--- config.mk ---
export PLATFORM = asap7
export DESIGN_NAME = pipe_hazard_ctrl_flat
export DESIGN_NICKNAME = d
export VERILOG_FILES = /design/src/rtl/pipe_hazard_ctrl_pkg.sv /design/src/rtl/pipe_hazard_ctrl_if.sv /design/src/rtl/pipe_hazard_ctrl_sat_counter.sv /design/src/rtl/pipe_hazard_ctrl.sv /design/src/flat_wrapper.sv
export SDC_FILE = /design/constraint.sdc
export NUM_CORES = 1
export LEC_CHECK = 0
export BUFFER_PORTS_ARGS = -buffer_cell BUFx2_ASAP7_75t_R
export CORE_ASPECT_RATIO = 0.5
export CORE_MARGIN = 1.5
export CORE_UTILIZATION = 30
export CORNER = TC
export DETAILED_ROUTE_END_ITERATION = 7
export SETUP_SLACK_MARGIN = 10.0
export SYNTH_ARGS = -nofsm -noshare
export SYNTH_HDL_FRONTEND = slang
export SYNTH_SLANG_ARGS = --single-unit
--- constraint.sdc ---
# times in ps, capacitances in fF
create_clock -name CLK -period 352 [get_ports CLK]
set_input_delay 17.6 -clock CLK [delete_from_list [all_inputs] [get_ports CLK]]
set_output_delay 17.6 -clock CLK [all_outputs]
set_load 2 [all_outputs]
--- src/rtl/pipe_hazard_ctrl_pkg.sv ---
// Shared constants for the pipeline hazard controller: opcode/funct codes
// that matter for hazard detection and the controller state encoding.
package pipe_hazard_ctrl_pkg;

  localparam logic [5:0] OP_RTYPE = 6'b000000;
  localparam logic [5:0] OP_LW    = 6'b100011;

  localparam logic [5:0] FN_MULT  = 6'h18;
  localparam logic [5:0] FN_MULTU = 6'h19;
  localparam logic [5:0] FN_DIV   = 6'h1A;
  localparam logic [5:0] FN_DIVU  = 6'h1B;

  typedef enum logic [1:0] {
    ST_RUN     = 2'd0,
    ST_MD_BUSY = 2'd1,
    ST_MD_LAST = 2'd2
  } state_e;

  // True for the R-type multiply/divide instructions that hold EX for several cycles
  function automatic logic is_muldiv(input logic [5:0] op, input logic [5:0] funct);
    return (op == OP_RTYPE) &&
           ((funct == FN_MULT) || (funct == FN_MULTU) ||
            (funct == FN_DIV)  || (funct == FN_DIVU));
  endfunction

endpackage

--- src/rtl/pipe_hazard_ctrl_if.sv ---
// Bundle of instruction fields seen by the hazard controller and the
// pipeline-register controls and statistics it produces.
interface pipe_hazard_ctrl_if #(parameter int CNT_WIDTH = 16);

  logic [5:0]           ID_Op;
  logic [5:0]           ID_Funct;
  logic [4:0]           ID_Rs;
  logic [4:0]           ID_Rt;
  logic [5:0]           EX_Op;
  logic [5:0]           EX_Funct;
  logic [4:0]           EX_Rt;
  logic                 EX_BranchTaken;
  logic                 CntClr;

  logic                 PC_En;
  logic                 IF_ID_En;
  logic                 ID_EX_En;
  logic                 IF_ID_Flush;
  logic                 ID_EX_Bubble;
  logic [1:0]           State;
  logic [CNT_WIDTH-1:0] StallCount;
  logic [CNT_WIDTH-1:0] FlushCount;

  // Pipeline side: supplies instruction fields, consumes the controls
  modport master (
    output ID_Op, ID_Funct, ID_Rs, ID_Rt, EX_Op, EX_Funct, EX_Rt,
           EX_BranchTaken, CntClr,
    input  PC_En, IF_ID_En, ID_EX_En, IF_ID_Flush, ID_EX_Bubble, State,
           StallCount, FlushCount
  );

  // Controller side
  modport slave (
    input  ID_Op, ID_Funct, ID_Rs, ID_Rt, EX_Op, EX_Funct, EX_Rt,
           EX_BranchTaken, CntClr,
    output PC_En, IF_ID_En, ID_EX_En, IF_ID_Flush, ID_EX_Bubble, State,
           StallCount, FlushCount
  );

endinterface

--- src/rtl/pipe_hazard_ctrl_sat_counter.sv ---
// Event counter that sticks at all-ones instead of wrapping; clear wins over increment.
module sat_counter #(
  parameter int CNT_WIDTH = 16
) (
  input  logic                 CLK,
  input  logic                 RSTn,
  input  logic                 inc,
  input  logic                 clr,
  output logic [CNT_WIDTH-1:0] count
);

  // Clear, otherwise count up until every bit is set
  always_ff @(posedge CLK or negedge RSTn) begin
    if (!RSTn) begin
      count <= '0;
    end else if (clr) begin
      count <= '0;
    end else if (inc && (count != '1)) begin
      count <= count + CNT_WIDTH'(1);
    end
  end

endmodule

--- src/rtl/pipe_hazard_ctrl.sv ---
// Hazard controller for a five-stage pipeline: flushes on taken branches,
// freezes the front end while a multi-cycle mult/div occupies EX, and
// inserts a bubble for load-use dependencies. Also keeps stall/flush statistics.
module pipe_hazard_ctrl
  import pipe_hazard_ctrl_pkg::*;
#(
  parameter int MULDIV_CYCLES = 4,
  parameter int CNT_WIDTH     = 16
) (
  input  logic              CLK,
  input  logic              RSTn,
  pipe_hazard_ctrl_if.slave bus
);

  localparam bit         MD_STALLS   = (MULDIV_CYCLES >= 2);
  localparam logic [3:0] MD_CNT_INIT = 4'(MULDIV_CYCLES - 2);

  state_e               state;
  logic [3:0]           cnt;
  logic                 loadUse;
  logic                 exMd;
  logic                 mdDetect;
  logic                 pcEn;
  logic                 ifIdEn;
  logic                 idExEn;
  logic                 ifIdFlush;
  logic                 idExBubble;
  logic [CNT_WIDTH-1:0] stallCount;
  logic [CNT_WIDTH-1:0] flushCount;

  // A load in EX whose destination (non-zero) is read by the instruction in ID
  assign loadUse = (bus.EX_Op == OP_LW) && (bus.EX_Rt != 5'd0) &&
                   ((bus.EX_Rt == bus.ID_Rs) || (bus.EX_Rt == bus.ID_Rt));
  assign exMd    = is_muldiv(bus.EX_Op, bus.EX_Funct);

  // Resolve hazards by priority: mult/div in progress, branch, new mult/div, load-use
  always_comb begin
    pcEn       = 1'b1;
    ifIdEn     = 1'b1;
    idExEn     = 1'b1;
    ifIdFlush  = 1'b0;
    idExBubble = 1'b0;
    mdDetect   = 1'b0;
    if (RSTn) begin
      if (state == ST_MD_BUSY) begin
        pcEn   = 1'b0;
        ifIdEn = 1'b0;
        idExEn = 1'b0;
      end else if (bus.EX_BranchTaken) begin
        ifIdFlush  = 1'b1;
        idExBubble = 1'b1;
      end else if ((state == ST_RUN) && exMd && MD_STALLS) begin
        mdDetect = 1'b1;
        pcEn     = 1'b0;
        ifIdEn   = 1'b0;
        idExEn   = 1'b0;
      end else if (loadUse) begin
        pcEn       = 1'b0;
        ifIdEn     = 1'b0;
        idExBubble = 1'b1;
      end
    end
  end

  // Mult/div sequencing: RUN -> MD_BUSY (cnt cycles) -> MD_LAST -> RUN
  always_ff @(posedge CLK or negedge RSTn) begin
    if (!RSTn) begin
      state <= ST_RUN;
      cnt   <= '0;
    end else begin
      case (state)
        ST_RUN: begin
          if (mdDetect) begin
            if (MULDIV_CYCLES == 2) begin
              state <= ST_MD_LAST;
            end else begin
              state <= ST_MD_BUSY;
              cnt   <= MD_CNT_INIT;
            end
          end
        end
        ST_MD_BUSY: begin
          if (cnt == 4'd1) begin
            state <= ST_MD_LAST;
            cnt   <= '0;
          end else begin
            cnt <= cnt - 4'd1;
          end
        end
        ST_MD_LAST: state <= ST_RUN;
        default:    state <= ST_RUN;
      endcase
    end
  end

  sat_counter #(.CNT_WIDTH(CNT_WIDTH)) u_stall_cnt (
    .CLK   (CLK),
    .RSTn  (RSTn),
    .inc   (~pcEn),
    .clr   (bus.CntClr),
    .count (stallCount)
  );

  sat_counter #(.CNT_WIDTH(CNT_WIDTH)) u_flush_cnt (
    .CLK   (CLK),
    .RSTn  (RSTn),
    .inc   (ifIdFlush),
    .clr   (bus.CntClr),
    .count (flushCount)
  );

  assign bus.PC_En        = pcEn;
  assign bus.IF_ID_En     = ifIdEn;
  assign bus.ID_EX_En     = idExEn;
  assign bus.IF_ID_Flush  = ifIdFlush;
  assign bus.ID_EX_Bubble = idExBubble;
  assign bus.State        = state;
  assign bus.StallCount   = stallCount;
  assign bus.FlushCount   = flushCount;

endmodule

--- src/flat_wrapper.sv ---
// flat-port wrapper written by rule: the top's interface ports become plain ports
module pipe_hazard_ctrl_flat import pipe_hazard_ctrl_pkg::*;
#(
  parameter int MULDIV_CYCLES = 4,
  parameter int CNT_WIDTH     = 16
)
  (CLK, RSTn, bus_ID_Op, bus_ID_Funct, bus_ID_Rs, bus_ID_Rt, bus_EX_Op, bus_EX_Funct, bus_EX_Rt, bus_EX_BranchTaken, bus_CntClr, bus_PC_En, bus_IF_ID_En, bus_ID_EX_En, bus_IF_ID_Flush, bus_ID_EX_Bubble, bus_State, bus_StallCount, bus_FlushCount);
  pipe_hazard_ctrl_if #(.CNT_WIDTH(CNT_WIDTH)) bus_i ();
  input  logic CLK;
  input  logic RSTn;
  input wire logic [$bits(bus_i.ID_Op)-1:0] bus_ID_Op;
  input wire logic [$bits(bus_i.ID_Funct)-1:0] bus_ID_Funct;
  input wire logic [$bits(bus_i.ID_Rs)-1:0] bus_ID_Rs;
  input wire logic [$bits(bus_i.ID_Rt)-1:0] bus_ID_Rt;
  input wire logic [$bits(bus_i.EX_Op)-1:0] bus_EX_Op;
  input wire logic [$bits(bus_i.EX_Funct)-1:0] bus_EX_Funct;
  input wire logic [$bits(bus_i.EX_Rt)-1:0] bus_EX_Rt;
  input wire logic [$bits(bus_i.EX_BranchTaken)-1:0] bus_EX_BranchTaken;
  input wire logic [$bits(bus_i.CntClr)-1:0] bus_CntClr;
  output wire logic [$bits(bus_i.PC_En)-1:0] bus_PC_En;
  output wire logic [$bits(bus_i.IF_ID_En)-1:0] bus_IF_ID_En;
  output wire logic [$bits(bus_i.ID_EX_En)-1:0] bus_ID_EX_En;
  output wire logic [$bits(bus_i.IF_ID_Flush)-1:0] bus_IF_ID_Flush;
  output wire logic [$bits(bus_i.ID_EX_Bubble)-1:0] bus_ID_EX_Bubble;
  output wire logic [$bits(bus_i.State)-1:0] bus_State;
  output wire logic [$bits(bus_i.StallCount)-1:0] bus_StallCount;
  output wire logic [$bits(bus_i.FlushCount)-1:0] bus_FlushCount;
  assign bus_i.ID_Op = bus_ID_Op;
  assign bus_i.ID_Funct = bus_ID_Funct;
  assign bus_i.ID_Rs = bus_ID_Rs;
  assign bus_i.ID_Rt = bus_ID_Rt;
  assign bus_i.EX_Op = bus_EX_Op;
  assign bus_i.EX_Funct = bus_EX_Funct;
  assign bus_i.EX_Rt = bus_EX_Rt;
  assign bus_i.EX_BranchTaken = bus_EX_BranchTaken;
  assign bus_i.CntClr = bus_CntClr;
  assign bus_PC_En = bus_i.PC_En;
  assign bus_IF_ID_En = bus_i.IF_ID_En;
  assign bus_ID_EX_En = bus_i.ID_EX_En;
  assign bus_IF_ID_Flush = bus_i.IF_ID_Flush;
  assign bus_ID_EX_Bubble = bus_i.ID_EX_Bubble;
  assign bus_State = bus_i.State;
  assign bus_StallCount = bus_i.StallCount;
  assign bus_FlushCount = bus_i.FlushCount;
  pipe_hazard_ctrl #(.MULDIV_CYCLES(MULDIV_CYCLES), .CNT_WIDTH(CNT_WIDTH)) u_core (.CLK(CLK), .RSTn(RSTn), .bus(bus_i));
endmodule
Word-level counts from Yosys, hierarchy flattened
Cells that the tools add are included.
- bits in registers: 38
- bits of input ports: 43
- logic and storage cells: 70
- add/sub/neg operators: 3
- eq/ne operators: 13
- muxes and demuxes: 31
- bitwise gates (word level): 1
- reduce and logical (&&, ||, !) cells: 18
- operators with widths (operator ; count):
    2-to-1 mux 16 bit ; 4
    adder 16 x 1 -> 16 bit, second input constant ; 2
    != test 16 bit, second input constant ; 2
    equality test 6 x 5 -> 1 bit, second input constant ; 4
    2-to-1 mux 1 bit ; 21
    equality test 5 bit ; 2
    2-to-1 mux 4 bit ; 2
    case mux 4 bit (2 select lines) ; 1
    equality test 6 bit, second input constant ; 1
    logical AND 1 bit ; 6
    logical NOT 6 bit ; 1
    nonzero test 2 bit ; 3
    nonzero test 5 bit ; 1
    equality test 4 x 1 -> 1 bit, second input constant ; 1
    logical OR 1 bit ; 4
    2-to-1 mux 2 bit ; 2
    case mux 2 bit (2 select lines) ; 1
    AND reduction 2 bit ; 2
    subtractor 4 x 1 -> 4 bit, second input constant ; 1
    equality test 2 x 1 -> 1 bit, second input constant ; 1
    logical NOT 2 bit ; 1
    != test 2 x 1 -> 1 bit, second input constant ; 1
    != test 2 bit, second input constant ; 1
    inverter 1 bit ; 1

Logic depth before layout (Yosys ltp)
- depth in word-level cells: 14
- depth in mapped cells: 8

Hierarchy
Synthesis repeated with hierarchy kept, for this count alone.
- cells, all modules: 249
- area total of the unflattened synthesis: 34.044 um^2
- by module, submodules not included (module ; times used ; cells each ; area each (um^2)):
    sat_counter ; 2 ; 93 ; 12.641
    pipe_hazard_ctrl ; 1 ; 63 ; 8.763

Worst setup path after synthesis
Ideal clock, no wire load.
- path type: register -> register
- start point: register u_core.u_stall_cnt.count[3]
- end point: register u_core.u_stall_cnt.count[10]
- setup time: 19.9 ps
- arrival time: 310.4 ps
- required time: 332.1 ps
- slack: 21.7 ps
- stages on the path, launching flop included: 8
- path buffers: 1
- path through: DFFASRHQNx1 -> OR5x1 -> OR5x2 -> NOR2x2 -> AOI21x1 -> BUFx6f -> NAND2x1 -> AND3x2
- word-level cells in the longest chain between the ends: 3
- elaborated cells on any way between the ends: 6
- RTL lines (what ; line ; RTL):
    start: declaration ; pipe_hazard_ctrl_sat_counter.sv:9 ; output logic [CNT_WIDTH-1:0] count
    start signal: assignment ; pipe_hazard_ctrl_sat_counter.sv:19 ; count <= count + CNT_WIDTH'(1);
    adder 16 x 1 -> 16 bit or != test 16 bit (tied branches) ; pipe_hazard_ctrl_sat_counter.sv:19, pipe_hazard_ctrl_sat_counter.sv:18 ;
    2-to-1 mux 16 bit or logical AND 1 bit (tied branches) ; pipe_hazard_ctrl_sat_counter.sv:18 ; end else if (inc && (count != '1)) begin
    2-to-1 mux 16 bit or nonzero test 2 bit (tied branches) ; -- ;
Several ways; a longest one is shown, not always the timed one. The select of a mux whose other input is x is not followed.
A chain may end at the register's enable or synchronous reset.

Final worst setup path
- start point: register u_core.u_flush_cnt.count[7]
- end point: register u_core.u_flush_cnt.count[3]
- word-level cells in the longest chain between the ends: 3
- RTL lines (what ; line):
    start: declaration ; pipe_hazard_ctrl_sat_counter.sv:9
    start signal: assignment ; pipe_hazard_ctrl_sat_counter.sv:19
    != test 16 bit ; pipe_hazard_ctrl_sat_counter.sv:18
    logical AND 1 bit ; pipe_hazard_ctrl_sat_counter.sv:18
    nonzero test 2 bit (no source line) ; --
Every way passes these cells.

==> results by group <==
Route
  • Post-Route WL: 722 um
  • Detailed-route wire length per cell: 1.74 um
  • Iteration count of the initial detailed-routing pass: 4
  • Number of violations reported at the end of detailed-routing iteration 0: 55
  • Number of antenna-violating nets in the routed design: 0
  • Via/cell ratio: 6.33
  • Total via count in the routed design: 2629
  • Count of unresolved DRC violations after routing: 0

Placed design
  • Port buffer count: 67
  • Cell area after placement: 41.8 um2
  • Gpl congestion: 0.551
  • Placed wire-length estimate: 562 um

Min path
  • Class of the worst hold path: in2reg

Worst setup path
  • Register-to-register setup slack: 26 ps
  • Worst Path Class, Setup: reg2reg
  • Crit Path Max Fanout: 6
  • Critical Path End Type: flop
  • Data required time of the critical path: 390 ps
  • Arr. time, crit path: 365 ps
  • Type of element launching the critical path: flop

STA
  • Clock period minus final worst setup slack: 326 ps
  • Final Hold Viols: 0
  • Worst relative slew slack: 45.8%
  • Least-Margin Pin Slew: 173 ps
  • Hold WS: 2.22 ps
  • Post-route setup TNS: 0 ps
  • RSZ-0062 raised after global routing: false
  • Final setup viols: 0
  • Portion of the clock cycle consumed by the worst path in the final layout: 92.7%
  • Max Fclk: 3060 MHz
  • Final worst clock skew: 3.43 ps
  • Fin. max-slew vios: 0

Clocking
  • Number of buffers created by CTS: 5
  • Root Buffer: BUFx4_ASAP7_75t_R
  • Clk sink count: 38
  • TritonCTS clock tree: done
  • Clock insertion delay at the later pin of the skew report: 56 ps
  • Clock Path Buffers: 2
  • Reg clk slew, reported paths: 24 ps
  • H-tree depth: 2

GRT
  • GR M4 Demand/Resource: 2.66%
  • M2 usage in global routing: 10.1%
  • Grt peak-use layer: M2
  • Maximum number of pins on one net before global-route repair: 39
  • Residual overflow from global routing: 0
  • Global-route wire length before repair: 1150 um
  • M3 demand-to-capacity share in global routing: 8.42%
  • Number of global-route vias before repair: 2401
  • Tot GR Track Use: 4.64%

Synthesis
  • Synthesized area: 33.7 um2
  • Cell types with the largest area share after synthesis: DFFASRHQNx1_ASAP7_75t_R 43%, INVx1_ASAP7_75t_R 5.8%, XOR2x2_ASAP7_75t_R 4.8%, AND3x1_ASAP7_75t_R 3.9%, AO21x1_ASAP7_75t_R 3.4%
  • Async S/R FF share, synth: 100%
  • Mean cell area of the mapped netlist: 0.138 um2
  • Ys flop type: DFFASRHQNx1_ASAP7_75t_R
  • Sequential element share of the synthesized area: 42.7%
  • Proportion of netlist area held by the largest area contributor: 42.7%
  • Cell with the most instances after synthesis: INVx1_ASAP7_75t_R
  • Flops & latches, synth: 38
  • Syn Inst Count: 245
  • Leading area contributor after synthesis: DFFASRHQNx1_ASAP7_75t_R
  • Synthesis Warnings: 1
  • Ranking of synthesized cells by instance count: 45 x INVx1_ASAP7_75t_R, 38 x DFFASRHQNx1_ASAP7_75t_R, 15 x AND3x1_ASAP7_75t_R
  • Number of distinct library cells after synthesis: 33

Finish
  • Total number of nets in the final design: 403
  • Design area: 43.2 um2
  • Number of diodes added for antenna fixing: 0
  • Storage element area: 14.4 um2
  • Final cell utilization of the core: 39.6%
  • Share of cells above drive strength 1: 39.1%
  • Area used by multi-input combinational logic: 16.6 um2
  • Synth-to-layout area growth: 28.0%
  • Fillers: 559

Power and ir drop
  • Leak Pwr: 0.0345 uW
  • Maximum vdd ir drop: 1.46 mV
  • PwrDens: 5010 nW/um2
  • Final Power: 216 uW

Flow run
  • Max-capacitance violation count: 0

Run status
  • Outcome: finished clean

Floorplan
  • Height of the die: 10.5 um
  • Die Area: 189 um2
  • Starting density of the core: 30.9%
  • Width of the die: 18.0 um
  • Boundary pin count: 82
  • Std-Cell Core Area: 109 um2
  • FP Rows: 27
[worst max-delay path, cell delays in order (launching register included)]
cell	delay (ps)
DFFASRHQNx1_ASAP7_75t_R	75
OR3x1_ASAP7_75t_R	49
OR5x1_ASAP7_75t_R	60
OAI21x1_ASAP7_75t_R	31
OR3x1_ASAP7_75t_R	37
OR3x1_ASAP7_75t_R	27
AND3x1_ASAP7_75t_R	28
[power breakdown]
part | total (uW) | switching [uW] | internal [uW]
logic | 38.2 | 19.5 | 18.7
registers | 82.7 | 5.36 | 77.3
clock network | 95.3 | 44.8 | 50.6
[state kept, by name, indices dropped and copies added (netlist names)]
name / flops
u_core.bus.State: 2
u_core.u_stall_cnt.count: 16
u_core.cnt: 4
u_core.u_flush_cnt.count: 16
[final timing paths]
path	cells past startpoint	start	end
worst max register to register	6	u_core.u_flush_cnt.count[7]	u_core.u_flush_cnt.count[3]
worst min-delay path	3	bus_CntClr	u_core.u_stall_cnt.count[15]
worst min register to register	1	u_core.u_stall_cnt.count[15]	u_core.u_stall_cnt.count[15]
max in group asynchronous	3	RSTn	u_core.u_flush_cnt.count[11]
min in group asynchronous	3	RSTn	u_core.bus.State[0]
worst max-delay path	6	u_core.u_flush_cnt.count[7]	u_core.u_flush_cnt.count[3]
[cell usage in the layout, fill, tap and decap left out, drive strengths merged]
cell type,n
AND2,10
AND3,18
AND4,4
AND5,1
AO21,14
AO211,1
AOI21,4
AOI211,3
AOI22,1
BUF,86
DFFASRHQN,38
INV,46
NAND2,12
NAND3,2
NOR2,8
NOR3,2
OA21,4
OA211,8
OA22,1
OAI21,8
OR2,8
OR3,13
OR4,6
OR5,9
TIEHI,38
XNOR2,6
XOR2,10
[stage by stage]
stage | std cells | setup slack, ps
detailed placement | 403 | 9.62
global placement | 403 | 10.4
global route | 415 | 20.7
finish | 415 | 25.5
CTS | 414 | 27.9
floorplan | 282 | 21.7
[cell type report]
type / count / area share, %
Sequential cell: 38 / 33.3
Tap cell: 54 / 3.64
Clock inverter: 1 / 0.169
Inverter: 45 / 4.56
Timing Repair Buffer: 79 / 13.9
Multi-Input combinational cell: 153 / 38.4
Tie cell: 38 / 3.85
Clock buffer: 7 / 2.13
[per-layer routing]
layer  vias to the layer above  wire (um)
M7                           -          0
M6                           0          0
M5                           0         33
M4                          41         80
M3                         144        318
M2                        1429        289
M1                        1015          -
[repair_timing]
action,in CTS,in global routing
endpoints found under the hold margin,5,1
hold buffers,1,1
setup endpoints to repair,3,0
resized for setup,0,0
setup buffers,2,0
[kinds of logic after synthesis]
logic type	after synthesis	synth area share (%)
compound gates	44	14.9
xor+xnor	16	7.61
buf+inv	53	8.04
flops	38	42.7
other cells	1	0.130
simple gates	93	26.6
(Power assumes the default switching activity.)
